## config.mk

```make
export PLATFORM = ihp-sg13g2
export DESIGN_NAME = id_ex_stage
export DESIGN_NICKNAME = d
export VERILOG_FILES = /design/src/rtl/id_ex_pkg.sv /design/src/rtl/pipe_skid_reg.sv /design/src/rtl/id_ex_stage.sv
export SDC_FILE = /design/constraint.sdc
export NUM_CORES = 1
export LEC_CHECK = 0
export BUFFER_PORTS_ARGS = -buffer_cell sg13g2_buf_1
export CORE_ASPECT_RATIO = 1.4
export CORE_MARGIN = 22
export CORE_UTILIZATION = 50
export CTS_CLUSTER_SIZE = 8
export DETAILED_ROUTE_END_ITERATION = 16
export PLACE_DENSITY = 0.89
export SETUP_SLACK_MARGIN = 0.4
export SYNTH_ARGS = -nofsm -noshare
export SYNTH_HDL_FRONTEND = slang
export SYNTH_HIERARCHICAL = 1
export SYNTH_SLANG_ARGS = --single-unit
```

## constraint.sdc

```tcl
create_clock -name clk -period 0.98 [get_ports clk]
set_input_delay 0.098 -clock clk [delete_from_list [all_inputs] [get_ports clk]]
set_output_delay 0.098 -clock clk [all_outputs]
set_load 0.01 [all_outputs]
```

## src/rtl/id_ex_pkg.sv

```systemverilog
// Shared definitions for the ID->EX stage: default field widths,
// NOP encodings used to force bubbles, and the stage state encoding.
package id_ex_pkg;

  localparam int DATA_W_DEF    = 32;
  localparam int ALUOP_W_DEF   = 8;
  localparam int ALUSEL_W_DEF  = 3;
  localparam int REGADDR_W_DEF = 5;
  localparam int CNT_W_DEF     = 16;

  // NOP encodings: a bubble is an all-zero instruction that never writes.
  localparam logic [7:0]  EXE_NOP_OP    = 8'b0000_0000;
  localparam logic [2:0]  EXE_RES_NOP   = 3'b000;
  localparam logic [31:0] ZERO_WORD     = 32'h0000_0000;
  localparam logic        WRITE_DISABLE = 1'b0;
  localparam logic [4:0]  NOP_REG_ADDR  = 5'b00000;

  // EMPTY: nothing held; FULL: main register valid; SKID: main and skid valid.
  typedef enum logic [1:0] {
    ST_EMPTY = 2'd0,
    ST_FULL  = 2'd1,
    ST_SKID  = 2'd2
  } stage_state_e;

endpackage

```

## src/rtl/pipe_skid_reg.sv

```systemverilog
// Payload-agnostic valid/ready pipeline register with optional two-entry
// skid buffer and flush. SKID=1 registers in_ready; SKID=0 passes it through.
module pipe_skid_reg
  import id_ex_pkg::*;
#(
  parameter int W    = 8,
  parameter bit SKID = 1'b1
) (
  input  logic         clk,
  input  logic         rst,
  input  logic         flush,
  input  logic         in_valid,
  output logic         in_ready,
  input  logic [W-1:0] in_data,
  output logic         out_valid,
  input  logic         out_ready,
  output logic [W-1:0] out_data
);

  stage_state_e state, state_nxt;
  logic [W-1:0] m_data, s_data;
  logic         load_m, load_s, move_s;
  logic         accept, issue;

  assign out_valid = (state != ST_EMPTY);
  assign out_data  = m_data;
  assign issue     = out_valid && out_ready;
  assign accept    = in_valid && in_ready;

  generate
    if (SKID) begin : g_skid
      logic ready_q;
      assign in_ready = ready_q;

      // Registered ready: low exactly while the skid entry is occupied.
      always_ff @(posedge clk) begin
        // NOTE: sequential state uses <= so every flop samples pre-edge values.
        if (rst) ready_q <= 1'b1;
        else     ready_q <= (state_nxt != ST_SKID);
      end
    end else begin : g_pass
      assign in_ready = !out_valid || out_ready;
    end
  endgenerate

  // Next-state and register-load decode; flush overrides everything.
  always_comb begin
    // NOTE: defaults first so no path leaves a variable unassigned (no latch).
    state_nxt = state;
    load_m    = 1'b0;
    load_s    = 1'b0;
    move_s    = 1'b0;
    case (state)
      ST_EMPTY: begin
        if (accept) begin
          state_nxt = ST_FULL;
          load_m    = 1'b1;
        end
      end
      ST_FULL: begin
        if (accept && issue) begin
          load_m = 1'b1;
        end else if (issue) begin
          state_nxt = ST_EMPTY;
        end else if (accept && SKID) begin
          state_nxt = ST_SKID;
          load_s    = 1'b1;
        end
      end
      ST_SKID: begin
        if (issue) begin
          state_nxt = ST_FULL;
          move_s    = 1'b1;
        end
      end
      default: state_nxt = ST_EMPTY;
    endcase
    if (flush) begin
      state_nxt = ST_EMPTY;
      load_m    = 1'b0;
      load_s    = 1'b0;
      move_s    = 1'b0;
    end
  end

  // State register.
  always_ff @(posedge clk) begin
    if (rst) state <= ST_EMPTY;
    else     state <= state_nxt;
  end

  // Payload registers; the skid entry always drains into main, preserving order.
  always_ff @(posedge clk) begin
    // NOTE: payload is not reset; validity lives in the state and the
    // consumer masks data whenever out_valid is low.
    if (load_m)      m_data <= in_data;
    else if (move_s) m_data <= s_data;
    if (load_s)      s_data <= in_data;
  end

endmodule

```

## src/rtl/id_ex_stage.sv

```systemverilog
// ID->EX pipeline stage: packs decode fields through pipe_skid_reg, forces
// NOPs onto the execute side when empty and counts back-pressured cycles.
module id_ex_stage
  import id_ex_pkg::*;
#(
  parameter int DATA_W    = DATA_W_DEF,
  parameter int ALUOP_W   = ALUOP_W_DEF,
  parameter int ALUSEL_W  = ALUSEL_W_DEF,
  parameter int REGADDR_W = REGADDR_W_DEF,
  parameter bit SKID      = 1'b1,
  parameter int CNT_W     = CNT_W_DEF
) (
  input  logic                 clk,
  input  logic                 rst,
  input  logic                 flush,
  input  logic                 id_valid,
  output logic                 id_ready,
  input  logic [ALUOP_W-1:0]   id_aluop,
  input  logic [ALUSEL_W-1:0]  id_alusel,
  input  logic [DATA_W-1:0]    id_reg1,
  input  logic [DATA_W-1:0]    id_reg2,
  input  logic                 id_wreg,
  input  logic [REGADDR_W-1:0] id_wd,
  output logic                 ex_valid,
  input  logic                 ex_ready,
  output logic [ALUOP_W-1:0]   ex_aluop,
  output logic [ALUSEL_W-1:0]  ex_alusel,
  output logic [DATA_W-1:0]    ex_reg1,
  output logic [DATA_W-1:0]    ex_reg2,
  output logic                 ex_wreg,
  output logic [REGADDR_W-1:0] ex_wd,
  output logic [CNT_W-1:0]     stall_cnt
);

  localparam int PW = ALUOP_W + ALUSEL_W + 2 * DATA_W + 1 + REGADDR_W;

  logic [PW-1:0]        id_payload, ex_payload;
  logic [ALUOP_W-1:0]   pl_aluop;
  logic [ALUSEL_W-1:0]  pl_alusel;
  logic [DATA_W-1:0]    pl_reg1, pl_reg2;
  logic                 pl_wreg;
  logic [REGADDR_W-1:0] pl_wd;

  assign id_payload = {id_aluop, id_alusel, id_reg1, id_reg2, id_wreg, id_wd};
  assign {pl_aluop, pl_alusel, pl_reg1, pl_reg2, pl_wreg, pl_wd} = ex_payload;

  pipe_skid_reg #(
    .W    (PW),
    .SKID (SKID)
  ) u_reg (
    .clk       (clk),
    .rst       (rst),
    .flush     (flush),
    .in_valid  (id_valid),
    .in_ready  (id_ready),
    .in_data   (id_payload),
    .out_valid (ex_valid),
    .out_ready (ex_ready),
    .out_data  (ex_payload)
  );

  // A bubble presents a NOP that can never write the register file.
  assign ex_aluop  = ex_valid ? pl_aluop  : ALUOP_W'(EXE_NOP_OP);
  assign ex_alusel = ex_valid ? pl_alusel : ALUSEL_W'(EXE_RES_NOP);
  assign ex_reg1   = ex_valid ? pl_reg1   : DATA_W'(ZERO_WORD);
  assign ex_reg2   = ex_valid ? pl_reg2   : DATA_W'(ZERO_WORD);
  assign ex_wreg   = ex_valid ? pl_wreg   : WRITE_DISABLE;
  assign ex_wd     = ex_valid ? pl_wd     : REGADDR_W'(NOP_REG_ADDR);

  // Saturating count of cycles the execute side held off a valid instruction.
  always_ff @(posedge clk) begin
    if (rst) begin
      stall_cnt <= '0;
    end else if (ex_valid && !ex_ready && !flush && (stall_cnt != {CNT_W{1'b1}})) begin
      stall_cnt <= stall_cnt + 1'b1;
    end
  end

endmodule

```

==> Flow_metrics.wiki <==
{| class="wikitable"
! Metric !! Value
|-
| Worst-case headroom to the max-slew limit || 0.909
|-
| Filler instances || 958
|-
| Insertion delay of the later-clocked pin in the worst-skew pair || 0.38 ns
|-
| Post-Route Skew || 0.0152 ns
|-
| DR WL/cell || 31.3 µm
|-
| Routed via count divided by cell count || 5.56
|-
| Antenna violations before repair || 0
|-
| Max-fanout violation count || 1
|-
| Outcome || finished with violations
|-
| Violated checks || max-fanout violations, negative setup slack
|-
| Via count of the first global-routing pass || 7,402
|-
| Main combinational cell family by area after synthesis || multiplexers
|-
| Weighted congestion at the end of routability-driven global placement || 0.534
|-
| Core footprint || 0.0311 mm²
|-
| Maximum fanout along the worst path || 8
|-
| Most common cell in the netlist || sg13g2_mux2_1
|-
| DIE AREA || 0.0494 mm²
|-
| Antenna Cells || 0
|-
| Compound-gate portion of the synthesized area || 0.00941
|-
| Critical Path Start || u_reg/state[1]$_SDFF_PP0_
|-
| Layout area overhead || 57.7%
|-
| Final hold violations || 0
|-
| Initial DRC count || 469
|-
| Leakage dissipation || 0.703 µW
|-
| Number of warnings issued by yosys || 4
|-
| Xor/xnor share of the synthesized area || 0.000918
|-
| Site Rows || 55
|-
| Area after detailed placement || 0.0192 mm²
|-
| DRC Markers || 0
|-
| Portion of netlist area occupied by mux cells || 0.286
|-
| RSZ-0062 raised after global routing || yes
|-
| Seq/Total Area, Yosys || 0.561
|-
| Worst reg2reg startpoint || u_reg/state[1]$_SDFF_PP0_
|-
| Global-route wire length before repair || 57.4 mm
|-
| Proportion of netlist area held by the largest area contributor || 0.561
|-
| Ratio of cells with drive above 1 in the final layout || 0.248
|-
| Vias after detailed routing || 7,188
|-
| Total power density per cell area || 924 mW/mm²
|-
| Chip height || 254 µm
|-
| Pin count of the biggest net entering global routing || 17
|-
| VDD IR max || 19.6 mV
|-
| DRT antenna net count || 0
|-
| TritonCTS clock tree || built
|-
| Final count of negative-setup-slack endpoints || 262
|-
| Ports placed on the boundary || 185
|-
| Count of input and output buffers || 184
|-
| Crit path DAT || 1.18 ns
|-
| Die Wd || 194 µm
|-
| Post-synth design cell area || 0.0158 mm²
|-
| Top cells by instance count after synthesis || 248 x sg13g2_mux2_1, 181 x sg13g2_dfrbpq_1, 83 x sg13g2_and2_1, 25 x sg13g2_buf_8, 15 x sg13g2_nor2_1
|-
| Required time worst endpoint || 0.88 ns
|-
| Deepest clock path buffer count || 3
|-
| Post-detail-place hpwl || 23.3 mm
|-
| Tightest Hold Check Type || input pin to register
|-
| Fmax || 784 MHz
|-
| Final critical delay including setup and external delays || 1.27 ns
|-
| Global Route Usage Sum || 0.104
|-
| Element type at the critical path end || primary output
|-
| Kind of start point of the critical path || register
|-
| Start-to-end type of the worst setup path || register to primary output
|-
| Primary FF master, synth || sg13g2_dfrbpq_1
|-
| Worst Tran Pin Value || 0.227 ns
|-
| Setup WS post-layout || -0.295 ns
|-
| Biggest area consumer among synthesized cells || sg13g2_dfrbpq_1
|-
| Final cell area excluding filler cells || 0.0249 mm²
|-
| DP Worst Slack || -0.257 ns
|-
| Simple-gate portion of the synthesized area || 0.0886
|-
| Clk sink count || 181
|-
| Synthesized flop and latch total || 181
|-
| Count of mapped cells out of synthesis || 649
|-
| Distinct cells, synth || 32
|-
| Total gr overflow || 0
|-
| Clock tree root buffer cell || sg13g2_buf_8
|-
| Tapcell Cnt || 0
|-
| H-tree depth reported by CTS || 5
|-
| Synth top area cells || sg13g2_dfrbpq_1 56%, sg13g2_mux2_1 28%, sg13g2_and2_1 4.8%, sg13g2_buf_8 3.7%, sg13g2_nor2_1 0.69%
|-
| First-pass DRT Iterations || 5
|-
| Max-cap viol count || 0
|-
| Count of final max-slew check failures || 0
|-
| Net count, final || 1,368
|-
| Syn Area/Cell || 24.4 µm²
|-
| Hold path startpoint || ex_ready
|-
| Part of the cycle the worst path needs || 1.30
|-
| Clock edge transition at the registers on the reported setup and hold paths || 0.03 ns
|-
| Effective utilization at floorplan || 0.508
|-
| Number of CTS-inserted buffers || 49
|-
| Total wirelength of the detailed-routed design || 40.5 mm
|}
worst paths after layout:
check                            endpoint  slack [ns]  cells past startpoint
min reg2reg  u_reg/out_data[30]$_DFFE_PP_        0.31                      1
min             u_reg/state[1]$_SDFF_PP0_        0.06                      4
max reg2reg     stall_cnt[7]$_SDFFE_PP0P_       -0.29                      8
max                          ex_alusel[1]       -0.29                      6
critical path: stages (launching register included):
cell and delay [ns]:
sg13g2_dfrbpq_2 0.19, sg13g2_or2_2 0.18, sg13g2_buf_8 0.10, sg13g2_buf_8 0.08, sg13g2_buf_8 0.08, sg13g2_and2_1 0.08
sg13g2_buf_2 0.09
layout by cell type, fill, tap and decap left out, types with 3 or more instances in the layout:
cell type | synthesis | final
sg13g2_o21ai_1 | 3 | 3
sg13g2_buf_16 | 2 | 56
sg13g2_dfrbpq_2 | 0 | 14
sg13g2_nand4_1 | 4 | 4
sg13g2_nor2_2 | 0 | 4
sg13g2_a221oi_1 | 4 | 4
sg13g2_buf_1 | 12 | 142
sg13g2_a21oi_2 | 0 | 5
sg13g2_dlygate4sd3_1 | 0 | 82
sg13g2_nor2b_2 | 2 | 3
sg13g2_and2_1 | 83 | 80
sg13g2_nand3_1 | 8 | 8
sg13g2_nor2b_1 | 9 | 8
sg13g2_mux2_1 | 248 | 248
sg13g2_and2_2 | 0 | 3
sg13g2_buf_2 | 1 | 102
sg13g2_nor4_2 | 2 | 4
sg13g2_dfrbpq_1 | 181 | 167
sg13g2_nor3_2 | 0 | 10
sg13g2_inv_1 | 11 | 21
sg13g2_buf_8 | 25 | 102
sg13g2_tiehi | 2 | 181
sg13g2_nor2_1 | 15 | 11
sg13g2_buf_4 | 1 | 10
state kept, by name (all words and copies together) (netlist names):
name            cells
u_reg/state         2
u_reg/s_data       81
u_reg/out_data     81
stall_cnt          16
u_reg/in_ready      1
per-stage QoR:
stage	util	TNS (ns)	cells	hold slack (ns)	power, µW
after CTS	0.773	-49.02	1267	0.00961	22800
final	0.801	-56.43	1292	0.0609	23100
after detailed placement	0.618	-33.97	1083	0.303	15100
after floorplan	-	-6.09	828	0.154	14400
after global placement	0.618	-29.00	1083	0.298	14900
after global routing	0.801	-71.90	1292	0.0750	23800
area by class of cell:
class                      instances  area, µm²  share of cell area
clock inverter                    11       59.9             0.00240
clock buffer                      50       1510              0.0606
tie                              181       1310              0.0527
sequential                       181       8890               0.357
multi-input combinational        414       6230               0.250
timing repair buffer             444       6870               0.276
inverter                          11       61.7             0.00247
logic make-up after synthesis:
group                     after synthesis
and+or+nand+nor                       150
AOI/OAI and AO/OA                      14
DFF                                   181
other                                   2
buffers and inverters                  52
xor gates and xnor gates                1
muxes                                 249
layer usage:
layer	up-vias	wire length, µm	GRT usage	part of all wire
Metal2	3337	23200	0.290	0.57
Metal4	4	2690	0.00463	0.066
Metal3	324	14500	0.136	0.36
Metal5	-	41	0	0.0010
Metal1	3523	-	-	-
where the power goes:
part           switching (µW)  internal, µW  total, µW
logic                     943          1910       2850
clock network            2470          4890       7360
registers                 640         12200      12800
what timing repair did:
action	CTS	global route
gates cloned	0	0
hold buffers	82	0
pin swaps	24	20
resized for setup	254	68
setup endpoints to repair	280	280
setup buffers	41	25
endpoints found under the hold margin	105	0
Power figures use the tool's default switching activity.
